$ cat src/rtl/mux_pipe_pkg.sv
// mux_pipe_pkg: constants and handshake helpers shared by the mux_pipe slice.
//   MIN_NUM_IN / MAX_NUM_IN : legal range for the mux_pipe NUM_IN parameter.
//   hs_fire()               : a beat moves when valid and ready are both high
//                             in the same cycle.
package mux_pipe_pkg;

  localparam int MIN_NUM_IN = 2;
  localparam int MAX_NUM_IN = 16;

  // Handshake rule used by every port of this slice: the producer holds
  // valid (and its data) until it sees ready; a beat transfers on the rising
  // edge at the end of any cycle where both are high.
  function automatic logic hs_fire(input logic valid, input logic ready);
    return valid && ready;
  endfunction

endpackage

$ cat src/rtl/mux_pipe_skid_reg.sv
// mux_pipe_skid_reg: WIDTH-generic 2-entry valid/ready skid buffer.
//   clk, rst        : rising-edge clock, synchronous active-high reset
//   flush           : drop both buffered beats (wins over any load)
//   in_data/in_valid/in_ready : upstream side; in_ready depends only on
//                               the skid flop and rst
//   in_accept       : in_valid && in_ready, exported so the parent can act
//                     on exactly the beats this buffer takes
//   out_data/out_valid/out_ready : downstream side, driven from the main flop
module mux_pipe_skid_reg
  import mux_pipe_pkg::*;
#(
  parameter int WIDTH = 32
) (
  input  logic             clk,
  input  logic             rst,
  input  logic             flush,
  input  logic [WIDTH-1:0] in_data,
  input  logic             in_valid,
  output logic             in_ready,
  output logic             in_accept,
  output logic [WIDTH-1:0] out_data,
  output logic             out_valid,
  input  logic             out_ready
);

  logic             main_valid_q, main_valid_d;
  logic [WIDTH-1:0] main_data_q,  main_data_d;
  logic             skid_valid_q, skid_valid_d;
  logic [WIDTH-1:0] skid_data_q,  skid_data_d;
  logic             load_en;

  // No combinational path from out_ready: a stall is absorbed by the skid
  // entry, and in_ready only drops once that entry is actually occupied.
  assign in_ready  = !skid_valid_q && !rst;
  assign in_accept = hs_fire(in_valid, in_ready);

  // The main register may take a new value when it is empty or its current
  // beat is leaving this cycle.
  assign load_en = !main_valid_q || out_ready;

  always_comb begin
    main_valid_d = main_valid_q;
    main_data_d  = main_data_q;
    skid_valid_d = skid_valid_q;
    skid_data_d  = skid_data_q;

    if (load_en) begin
      if (skid_valid_q) begin
        // Older skid beat goes first; in_ready is low so nothing new arrives.
        main_valid_d = 1'b1;
        main_data_d  = skid_data_q;
        skid_valid_d = 1'b0;
      end else if (in_accept) begin
        main_valid_d = 1'b1;
        main_data_d  = in_data;
      end else begin
        // Data is kept so out_data does not toggle on an empty output.
        main_valid_d = 1'b0;
      end
    end else if (in_accept) begin
      skid_valid_d = 1'b1;
      skid_data_d  = in_data;
    end

    if (flush) begin
      main_valid_d = 1'b0;
      skid_valid_d = 1'b0;
    end
  end

  always_ff @(posedge clk) begin
    if (rst) begin
      main_valid_q <= 1'b0;
      main_data_q  <= '0;
      skid_valid_q <= 1'b0;
      skid_data_q  <= '0;
    end else begin
      main_valid_q <= main_valid_d;
      main_data_q  <= main_data_d;
      skid_valid_q <= skid_valid_d;
      skid_data_q  <= skid_data_d;
    end
  end

  assign out_valid = main_valid_q;
  assign out_data  = main_data_q;

endmodule

$ cat src/rtl/mux_pipe.sv
// mux_pipe: NUM_IN:1 selector of WIDTH-bit inputs feeding a registered,
// back-pressured output stage with flush.
//   clk, rst   : rising-edge clock, synchronous active-high reset
//   in_data    : NUM_IN*WIDTH flattened inputs, input k at [k*WIDTH +: WIDTH]
//   sel        : binary select, only looked at on an accepted beat
//   in_valid / in_ready   : upstream handshake
//   flush      : discard every buffered beat (and any beat accepted now)
//   out_data / out_valid / out_ready : downstream handshake, registered
//   sel_err    : sticky, set when an accepted beat had sel >= NUM_IN;
//                cleared only by rst
module mux_pipe
  import mux_pipe_pkg::*;
#(
  parameter  int WIDTH  = 32,
  parameter  int NUM_IN = 4,
  localparam int SEL_W  = $clog2(NUM_IN)
) (
  input  logic                    clk,
  input  logic                    rst,
  input  logic [NUM_IN*WIDTH-1:0] in_data,
  input  logic [SEL_W-1:0]        sel,
  input  logic                    in_valid,
  output logic                    in_ready,
  input  logic                    flush,
  output logic [WIDTH-1:0]        out_data,
  output logic                    out_valid,
  input  logic                    out_ready,
  output logic                    sel_err
);

  if (NUM_IN < MIN_NUM_IN || NUM_IN > MAX_NUM_IN) begin : g_bad_num_in
    $error("mux_pipe: NUM_IN out of supported range");
  end

  logic [WIDTH-1:0] sel_data;
  logic             sel_in_range;
  logic             accept;
  logic             sel_err_q, sel_err_d;

  // Input 0 is the fallback for an out-of-range select, so the loop starts
  // at 1 and an unmatched sel leaves the default in place.
  always_comb begin
    sel_data = in_data[WIDTH-1:0];
    for (int k = 1; k < NUM_IN; k++) begin
      if (sel == SEL_W'(k)) begin
        sel_data = in_data[k*WIDTH +: WIDTH];
      end
    end
  end

  assign sel_in_range = (int'(sel) < NUM_IN);

  mux_pipe_skid_reg #(
    .WIDTH (WIDTH)
  ) u_skid (
    .clk       (clk),
    .rst       (rst),
    .flush     (flush),
    .in_data   (sel_data),
    .in_valid  (in_valid),
    .in_ready  (in_ready),
    .in_accept (accept),
    .out_data  (out_data),
    .out_valid (out_valid),
    .out_ready (out_ready)
  );

  // A bad select on an accepted beat is recorded even if flush discards the
  // beat; sel only matters when a beat is accepted.
  always_comb begin
    sel_err_d = sel_err_q | (accept & ~sel_in_range);
  end

  always_ff @(posedge clk) begin
    if (rst) begin
      sel_err_q <= 1'b0;
    end else begin
      sel_err_q <= sel_err_d;
    end
  end

  assign sel_err = sel_err_q;

endmodule

$ cat config.mk
export PLATFORM = asap7
export DESIGN_NAME = mux_pipe
export DESIGN_NICKNAME = d
export VERILOG_FILES = /design/src/rtl/mux_pipe_pkg.sv /design/src/rtl/mux_pipe_skid_reg.sv /design/src/rtl/mux_pipe.sv
export SDC_FILE = /design/constraint.sdc
export NUM_CORES = 1
export LEC_CHECK = 0
export ABC_AREA = 0
export BUFFER_PORTS_ARGS = -buffer_cell BUFx4_ASAP7_75t_R
export CAP_MARGIN = 20
export CORE_MARGIN = 1
export CORE_UTILIZATION = 50
export CORNER = TC
export DETAILED_ROUTE_END_ITERATION = 10
export GPL_TIMING_DRIVEN = 0
export PLACE_DENSITY = 0.88
export SLEW_MARGIN = 20
export SYNTH_ARGS = -nofsm -noshare
export SYNTH_HDL_FRONTEND = slang
export SYNTH_SLANG_ARGS = --single-unit
$ cat constraint.sdc
# times in ps, capacitances in fF
create_clock -name clk -period 600 [get_ports clk]
set_clock_uncertainty 20 [all_clocks]
set_input_delay 90 -clock clk [delete_from_list [all_inputs] [get_ports clk]]
set_output_delay 90 -clock clk [all_outputs]
set_load 1 [all_outputs]
Word-level counts from Yosys, hierarchy flattened

Cells that the tools add are included.

$add $sub $neg: 0
Multipliers: 0
Divide/modulo/power cells: 0
Order comparisons: 0
Equality and inequality tests: 3
Shifts and indexed selects: 0
Muxes and demuxes: 7
Bitwise operators: 1
Reductions and logical operators: 11

Operators with widths:

| cell                                                            | number |
|---|---|
| 32-bit 2-to-1 mux                                               | 5 |
| 2-bit == test, second input constant                            | 2 |
| 2-bit AND reduction                                             | 2 |
| 1-bit zero test                                                 | 3 |
| 3-bit OR reduction                                              | 1 |
| 2-bit by 1-bit == test with 1-bit output, second input constant | 1 |
| 1-bit logical AND                                               | 2 |
| 1-bit 2-to-1 mux                                                | 2 |
| 2-bit nonzero test                                              | 1 |
| 2-bit OR reduction                                              | 1 |
| 1-bit logical OR                                                | 1 |
| 1-bit inverter                                                  | 1 |

Flip-flop bits (word level): 66
Latch bits: 0
Bits in writable memories: 0
ROM bits: 0
Input port bits: 135
Output and inout bits: 35
Word-level logic and storage cells: 26
Memories: 0

Longest topological paths before layout

Gate-level depths: netlist of run 1.

Depth in word-level cells: 6
Gate-level depth with buffers: 6
Gate-level depth less buffers: 4

Cells and area by module

Synthesis of run 1 repeated with hierarchy kept, for this count alone.

Cells, all modules: 617
Area total of the unflattened synthesis: 73.046 um^2

By module, submodules not included:

| module            | times used | cells each | area each (um^2) | sequential area each (um^2) |
|---|---|---|---|---|
| mux_pipe_skid_reg | 1          | 370        | 49.499           | 19.246 |
| mux_pipe          | 1          | 247        | 23.547           | 0.000 |

Least setup slack after synthesis of run 1

Ideal clock, no wire load.

Path type: input to register
Start point: in out_ready
End point: reg u_skid.skid_data_q[29]
Library setup time: 21.2 ps
Data arrival time: 237.3 ps
Data required time: 558.8 ps
Setup slack: 321.5 ps
Stages on the path: 5
Buffers on the path: 1
Path through: OR2x6 > OR4x2 > BUFx6f > OR3x1 > OAI21x1

Longest elaborated chain between the ends: 3

Ends and longest elaborated chain:

| what                                 | line                    | source |
|---|---|---|
| start, declared                      | mux_pipe.sv:27          | `input logic out_ready,` |
| 1-bit logical OR                     | mux_pipe_skid_reg.sv:39 | `assign load_en = !main_valid_q \|\| out_ready;` |
| 1-bit inverter (no source line)      | --                      |  |
| 2-bit AND reduction (no source line) | --                      |  |
| end signal, assigned                 | mux_pipe_skid_reg.sv:81 | `skid_data_q <= skid_data_d;` |
| end, declared                        | mux_pipe_skid_reg.sv:29 | `logic [WIDTH-1:0] skid_data_q, skid_data_d;` |

Every way passes these cells.
A chain may end at the register's enable or synchronous reset.

Worst setup path in the final report of run 1

Start point: reg u_skid.skid_valid_q
End point: out in_ready

Longest elaborated chain between the ends: 2

Ends and longest elaborated chain:

| what                   | line                    | source |
|---|---|---|
| start, declared        | mux_pipe_skid_reg.sv:28 | `logic skid_valid_q, skid_valid_d;` |
| start signal, assigned | mux_pipe_skid_reg.sv:80 | `skid_valid_q <= skid_valid_d;` |
| 1-bit zero test        | mux_pipe_skid_reg.sv:34 | `assign in_ready = !skid_valid_q && !rst;` |
| 1-bit logical AND      | mux_pipe_skid_reg.sv:34 |  |
| end, declared          | mux_pipe.sv:23          | `output logic in_ready,` |

Every way passes these cells.

==> results.py, run 1 <==
metrics = {
    "final_layout": {
        "final_design_area_no_fill_um2": 86.4,
        "finish.cell_count_without_fillers": 780,
        "fin_util_pct": 68.8,
        "final_layout_size_suffix_gt1_share_pct": 47.9,
        "fillers": 642,
        "most_frequent_cells_in_the_layout": "175 x BUFx4_ASAP7_75t_R, 99 x INVx1_ASAP7_75t_R, 84 x OA211x2_ASAP7_75t_R",
        "area_delta_synth_final_pct": 33.6,
        "final_common_cell": "BUFx4_ASAP7_75t_R",
        "antenna_cells": 0,
        "final_net_count": 828,
    },
    "detailed_routing": {
        "wire_length_per_cell_um": 2.14,
        "detailedRoute.firstPassIterationCount": 4,
        "detail_route.drc_violations": 0,
        "route.detailed.vias_per_inst": 7.14,
        "finalWirelength_mm": 1.67,
        "detail-route-antenna-nets": 0,
        "detailedRoute.firstIterationViolations": 83,
        "num_vias": 5566,
    },
    "cts": {
        "clk-insertion-delay-late_ps": 63,
        "tritoncts": "built",
        "htree_levels": 3,
        "hold_buffers": 0,
        "numClockSinks": 66,
        "post_cts.resized_instances": 0,
        "path_clk_slew_ps": 24,
        "ctsRootBufferMaster": "BUFx4_ASAP7_75t_R",
        "cts_max_path_buffers": 2,
        "cts_setup_buffers": 0,
        "number_of_buffers_created_by_cts": 9,
    },
    "synthesis": {
        "synth_area_um2": 64.7,
        "yosys_register_bits": 66,
        "yosys.area.top_type": "DFFHQNx1_ASAP7_75t_R",
        "ys_top_cells_by_area": "DFFHQNx1_ASAP7_75t_R 30%, OA211x2_ASAP7_75t_R 15%, AOI221x1_ASAP7_75t_R 10%, NAND2x1_ASAP7_75t_R 7.3%, INVx1_ASAP7_75t_R 6.7%",
        "synthesis.yosys.warnings": 1,
        "synthCells": 516,
        "synth.lib_cells_used.distinct": 26,
        "synth_top_area_share_pct": 29.7,
        "seq_area_frac_synth_pct": 29.7,
        "syn-mean-instance-area_um2": 0.125,
        "synth_nets": 651,
    },
    "place": {
        "place.detailed.instances": 764,
        "port-buffer-count": 166,
        "post-dp-hpwl_mm": 1.34,
        "pre_cts_slack_ps": 282,
        "gpl.final_weighted_congestion": 0.564,
        "dpl-instance-area_um2": 84.0,
    },
    "power_and_ir_drop": {
        "post-layout-total-power_mw": 0.366,
        "p_leak_nw": 76.8,
        "power.density_mw_per_mm2": 4230,
        "worst_supply_voltage_drop_on_vdd_mv": 2.04,
    },
    "setup_path": {
        "r2r_start": "u_skid.out_valid",
        "path_max_fanout": 10,
        "critPathLaunch": "u_skid.skid_valid_q",
        "timing.reg2reg.worst_path_depth": 5,
        "critPathRequiredTime_ps": 490,
        "cp-start-kind": "register",
        "end_kind": "output port",
        "worstPathArrival_ps": 231,
        "path_class": "register to output port",
    },
    "timing": {
        "finalWorstPathRequiredPeriod_ps": 341,
        "hold_viol": 0,
        "timing.slew.headroom_pct": 81.9,
        "max_slew.worst_pin.slew_ps": 58.0,
        "post-route-worst-setup-slack_ps": 259,
        "layout_worst_path_cycle_share_pct": 56.8,
        "report.final.slew_viol_count": 0,
        "fmaxAchievable_mhz": 2930,
        "finalSetupViolations": 0,
        "timing.hold.ws_ps": 20.9,
        "tns_ps": 0,
        "rsz0062_at_grt": "false",
    },
    "die": {
        "floorplan.rows": 41,
        "design.die.area_um2": 179,
        "initial_core_util_pct": 51.5,
        "pin_count": 170,
        "chipWidth_um": 13.4,
        "fp.coreArea_um2": 126,
        "die_height_um": 13.4,
    },
    "run_status": {
        "run_status": "complete, no violations",
    },
    "worst_hold_path": {
        "hold_class": "input pin to register",
        "hold_path_depth": 2,
        "hold_path_startpoint": "rst",
    },
    "global_routing": {
        "grt_first_pass_wirelength_mm": 2.58,
        "grt_pass1_vias": 5477,
        "grt_usage_pct": 11.4,
        "grt_max_degree": 13,
        "globalRouteOverflowTotal": 0,
    },
    "job": {
        "timing.max_cap.violations": 0,
    },
}
[power by group]
part	internal (mW)	switching (mW)	total, mW
combinational	0.0589	0.0412	0.100
sequential	0.137	0.00437	0.142
clock	0.0724	0.0515	0.124
[cell type report]
| class | instances | area [um^2] | area share (%) |
|---|---|---|---|
| timing repair buffer | 166 | 16.9 | 19.6 |
| clock buffer | 13 | 2.11 | 2.45 |
| buffer | 48 | 5.28 | 6.11 |
| sequential | 66 | 19.2 | 22.3 |
| multi-input combinational | 300 | 35.7 | 41.3 |
| tie | 1 | 0.0437 | 0.0506 |
| clock inverter | 3 | 0.262 | 0.304 |
| inverter | 101 | 4.48 | 5.18 |
| tap | 82 | 2.39 | 2.77 |
[metal layers]
| layer | share of wire (%) | routed length (um) | GRT usage, % | vias up |
|---|---|---|---|---|
| M7 | 0 | 0 | 0 | - |
| M6 | 0 | 0 | 0 | 0 |
| M5 | 8.0 | 134 | 6.03 | 0 |
| M4 | 11 | 181 | 3.19 | 134 |
| M3 | 47 | 783 | 22.9 | 413 |
| M2 | 34 | 565 | 23.5 | 2863 |
| M1 | - | - | - | 2156 |
[synthesized netlist by cell type (all sizes together)]
cell and number:
OA211 84, AND3 1, OR3 41, NAND2 55
OR4 1, DFFHQN 66, OAI22 12, INV 101
AND2 1, NOR2 14, AOI221 32, OR2 1
OA21 1, AO21 25, BUF 48, TIELO 1
OAI21 20, AO211 12
[critical path: stages, from the launching register on]
cell and delay [ps]:
DFFHQNx1_ASAP7_75t_R 55, BUFx6f_ASAP7_75t_R 25, BUFx2_ASAP7_75t_R 33, AND2x2_ASAP7_75t_R 28, BUFx4_ASAP7_75t_R 26
[flip-flops by register name, indices dropped and copies added, names as in the netlist]
signal and cells:
u_skid.out_data 32, u_skid.out_valid 1, u_skid.skid_data_q 32, u_skid.skid_valid_q 1
[final timing paths]
| check | endpoint | slack (ps) |
|---|---|---|
| worst max-delay path | in_ready | 259 |
| worst min-delay path | u_skid.out_data[31] | 21 |
| worst min register to register | u_skid.skid_data_q[23] | 30 |
| worst max register to register | u_skid.skid_data_q[28] | 333 |
[cells by family after synthesis]
| family | count (synthesis) | share of synthesized area (%) |
|---|---|---|
| other cells | 1 | 0.0676 |
| simple gates | 114 | 15.7 |
| compound gates | 186 | 39.4 |
| buf+inv | 149 | 15.1 |
| flops | 66 | 29.7 |
No activity file was read; power rests on OpenSTA's default activity.
==> run 2, diff against run 1 <==
--- a/config.mk
+++ b/config.mk
@@ -9,11 +9,11 @@
 export BUFFER_PORTS_ARGS = -buffer_cell BUFx4_ASAP7_75t_R
 export CAP_MARGIN = 20
 export CORE_MARGIN = 1
-export CORE_UTILIZATION = 50
+export CORE_UTILIZATION = 47
 export CORNER = TC
 export DETAILED_ROUTE_END_ITERATION = 10
 export GPL_TIMING_DRIVEN = 0
-export PLACE_DENSITY = 0.88
+export PLACE_DENSITY = 0.87
 export SLEW_MARGIN = 20
 export SYNTH_ARGS = -nofsm -noshare
 export SYNTH_HDL_FRONTEND = slang
==> constraint.sdc (replaced) <==
# times in ps, capacitances in fF
create_clock -name clk -period 292 [get_ports clk]
set_clock_uncertainty 20 [all_clocks]
set_input_delay 43.8 -clock clk [delete_from_list [all_inputs] [get_ports clk]]
set_output_delay 43.8 -clock clk [all_outputs]
set_load 1 [all_outputs]
==> results.py, run 2 (same netlist as run 1, synthesis figures left out) <==
metrics = {
    "die": {
        "design.die.area_um2": 189,
        "die_height_um": 13.7,
        "floorplan.rows": 43,
        "chipWidth_um": 13.7,
        "fp.coreArea_um2": 135,
        "initial_core_util_pct": 47.8,
        "pin_count": 170,
    },
    "timing": {
        "report.final.slew_viol_count": 0,
        "layout_worst_path_cycle_share_pct": 92.6,
        "fmaxAchievable_mhz": 3700,
        "tns_ps": 0,
        "finalWorstPathRequiredPeriod_ps": 271,
        "rsz0062_at_grt": "false",
        "hold_viol": 0,
        "finalSetupViolations": 0,
        "post-route-worst-setup-slack_ps": 21.5,
        "timing.hold.ws_ps": 6.16,
        "max_slew.worst_pin.slew_ps": 61.2,
        "timing.slew.headroom_pct": 80.9,
    },
    "global_routing": {
        "grt_first_pass_wirelength_mm": 2.64,
        "grt_usage_pct": 10.9,
        "grt_pass1_vias": 5489,
        "grt_max_degree": 18,
        "globalRouteOverflowTotal": 0,
    },
    "setup_path": {
        "top_family_by_delay_on_critical_path": "simple AND/OR/NAND/NOR gates",
        "critical_path.max_stage_delay_ps": 65,
        "worstPathArrival_ps": 302,
        "path_class": "register to register",
        "cp-start-kind": "register",
        "worstPathCellList": "OR2x6 -> OR4x2 -> BUFx6f -> OR3x1 -> OAI21x1",
        "path_max_fanout": 10,
        "timing.critical_path.slowest_stage_cell": "DFFHQNx1_ASAP7_75t_R",
        "end_kind": "register",
        "critPathRequiredTime_ps": 323,
        "cp.buffers_inverters": 1,
    },
    "place": {
        "pre_cts_slack_ps": 20.8,
        "gpl.final_weighted_congestion": 0.567,
        "post-dp-hpwl_mm": 1.34,
        "port-buffer-count": 166,
    },
    "run_status": {
        "run_status": "complete, no violations",
    },
    "detailed_routing": {
        "wire_length_per_cell_um": 2.13,
        "detail-route-antenna-nets": 0,
        "route.detailed.vias_per_inst": 7.20,
        "finalWirelength_mm": 1.68,
        "detailedRoute.firstPassIterationCount": 4,
        "detailedRoute.firstIterationViolations": 97,
        "num_vias": 5671,
        "detail_route.drc_violations": 0,
    },
    "power_and_ir_drop": {
        "post-layout-total-power_mw": 0.778,
        "power.density_mw_per_mm2": 8930,
        "clock_power_share_pct": 35.9,
        "sequential_cell_fraction_of_total_power_pct": 37.5,
        "power_switching_mw": 0.200,
        "p_leak_nw": 77.6,
        "worst_supply_voltage_drop_on_vdd_mv": 3.95,
        "intPower_mw": 0.577,
        "combinationalPowerShare_pct": 26.6,
        "net_switching_share_of_the_total_power_pct": 25.7,
    },
    "final_layout": {
        "fillers": 691,
        "final_net_count": 832,
        "area_delta_synth_final_pct": 34.6,
        "final_layout_size_suffix_gt1_share_pct": 48.1,
        "fin_util_pct": 64.3,
        "ff_latch_area_um2": 19.2,
        "most_frequent_cells_in_the_layout": "175 x BUFx4_ASAP7_75t_R, 99 x INVx1_ASAP7_75t_R, 84 x OA211x2_ASAP7_75t_R",
        "multi_input_area_um2": 35.7,
        "antenna_cells": 0,
        "final_common_cell": "BUFx4_ASAP7_75t_R",
    },
    "cts": {
        "path_clk_slew_ps": 23,
        "number_of_buffers_created_by_cts": 9,
        "cts_max_path_buffers": 2,
        "htree_levels": 3,
        "ctsRootBufferMaster": "BUFx4_ASAP7_75t_R",
        "clk-insertion-delay-late_ps": 64,
        "cts_setup_buffers": 0,
        "post_cts.resized_instances": 0,
        "numClockSinks": 66,
        "tritoncts": "built",
    },
    "worst_hold_path": {
        "hold_class": "input pin to register",
    },
    "job": {
        "timing.max_cap.violations": 0,
    },
}
run 2: cell count changes in the layout (fill, tap and decap cells not counted), sizes merged:
| cell | previous run | this run |
|---|---|---|
| BUF | 227 | 232 |
| INV | 104 | 103 |
run 2: per-layer routing:
metal  vias up  wire, um  GRT usage [%]
M2        2932       589           22.9
M5           2       120           5.58
M7           -         0              0
M4         134       174           3.66
M1        2164         -              -
M3         439       796           21.3
M6           0         0              0
run 2: power by group through the flow:
| stage | sequential, mW | clock, mW | combinational (mW) |
|---|---|---|---|
| 3_3_place_gp | 0.302 | 0 | 0.203 |
| 4_1_cts | 0.291 | 0.280 | 0.207 |
| 2_1_floorplan | 0.301 | 0 | 0.123 |
| 5_1_grt | 0.292 | 0.288 | 0.215 |
| 6_report | 0.291 | 0.279 | 0.207 |
| 3_5_place_dp | 0.302 | 0 | 0.205 |
run 2: path summary, 6_finish.rpt:
kind	from	endpoint	slack, ps	depth (start not counted)
min reg2reg	u_skid.skid_data_q[29]	u_skid.skid_data_q[29]	30	1
min	rst	u_skid.out_valid	6	4
max reg2reg	u_skid.out_valid	u_skid.skid_data_q[25]	21	5
max	u_skid.out_valid	u_skid.skid_data_q[25]	21	5
run 2: cell type report:
class | instances | area share [%]
tap | 86 | 2.88
buffer | 47 | 5.98
clock inverter | 2 | 0.218
multi-input combinational | 300 | 40.9
clock buffer | 14 | 2.83
timing repair buffer | 171 | 19.9
sequential | 66 | 22.1
inverter | 101 | 5.14
tie | 1 | 0.0502
run 2: metrics by stage:
step | std cells | area, um^2
2_1_floorplan | 516 | 64.7
3_5_place_dp | 768 | 84.2
3_3_place_gp | 768 | 84.2
5_1_grt | 788 | 87.1
6_report | 788 | 87.1
4_1_cts | 788 | 87.1
run 2: tightest hold or removal path, stage by stage:
cell and delay (ps):
BUFx2_ASAP7_75t_R 15, BUFx6f_ASAP7_75t_R 18, NOR2x1_ASAP7_75t_R 12, OA21x2_ASAP7_75t_R 16
run 2: timing repair:
action / 4_1_cts / 5_1_grt
hold buffers: 5 / 0
hold endpoints to repair: 4 / 0
endpoints found under the setup margin: 1 / 0
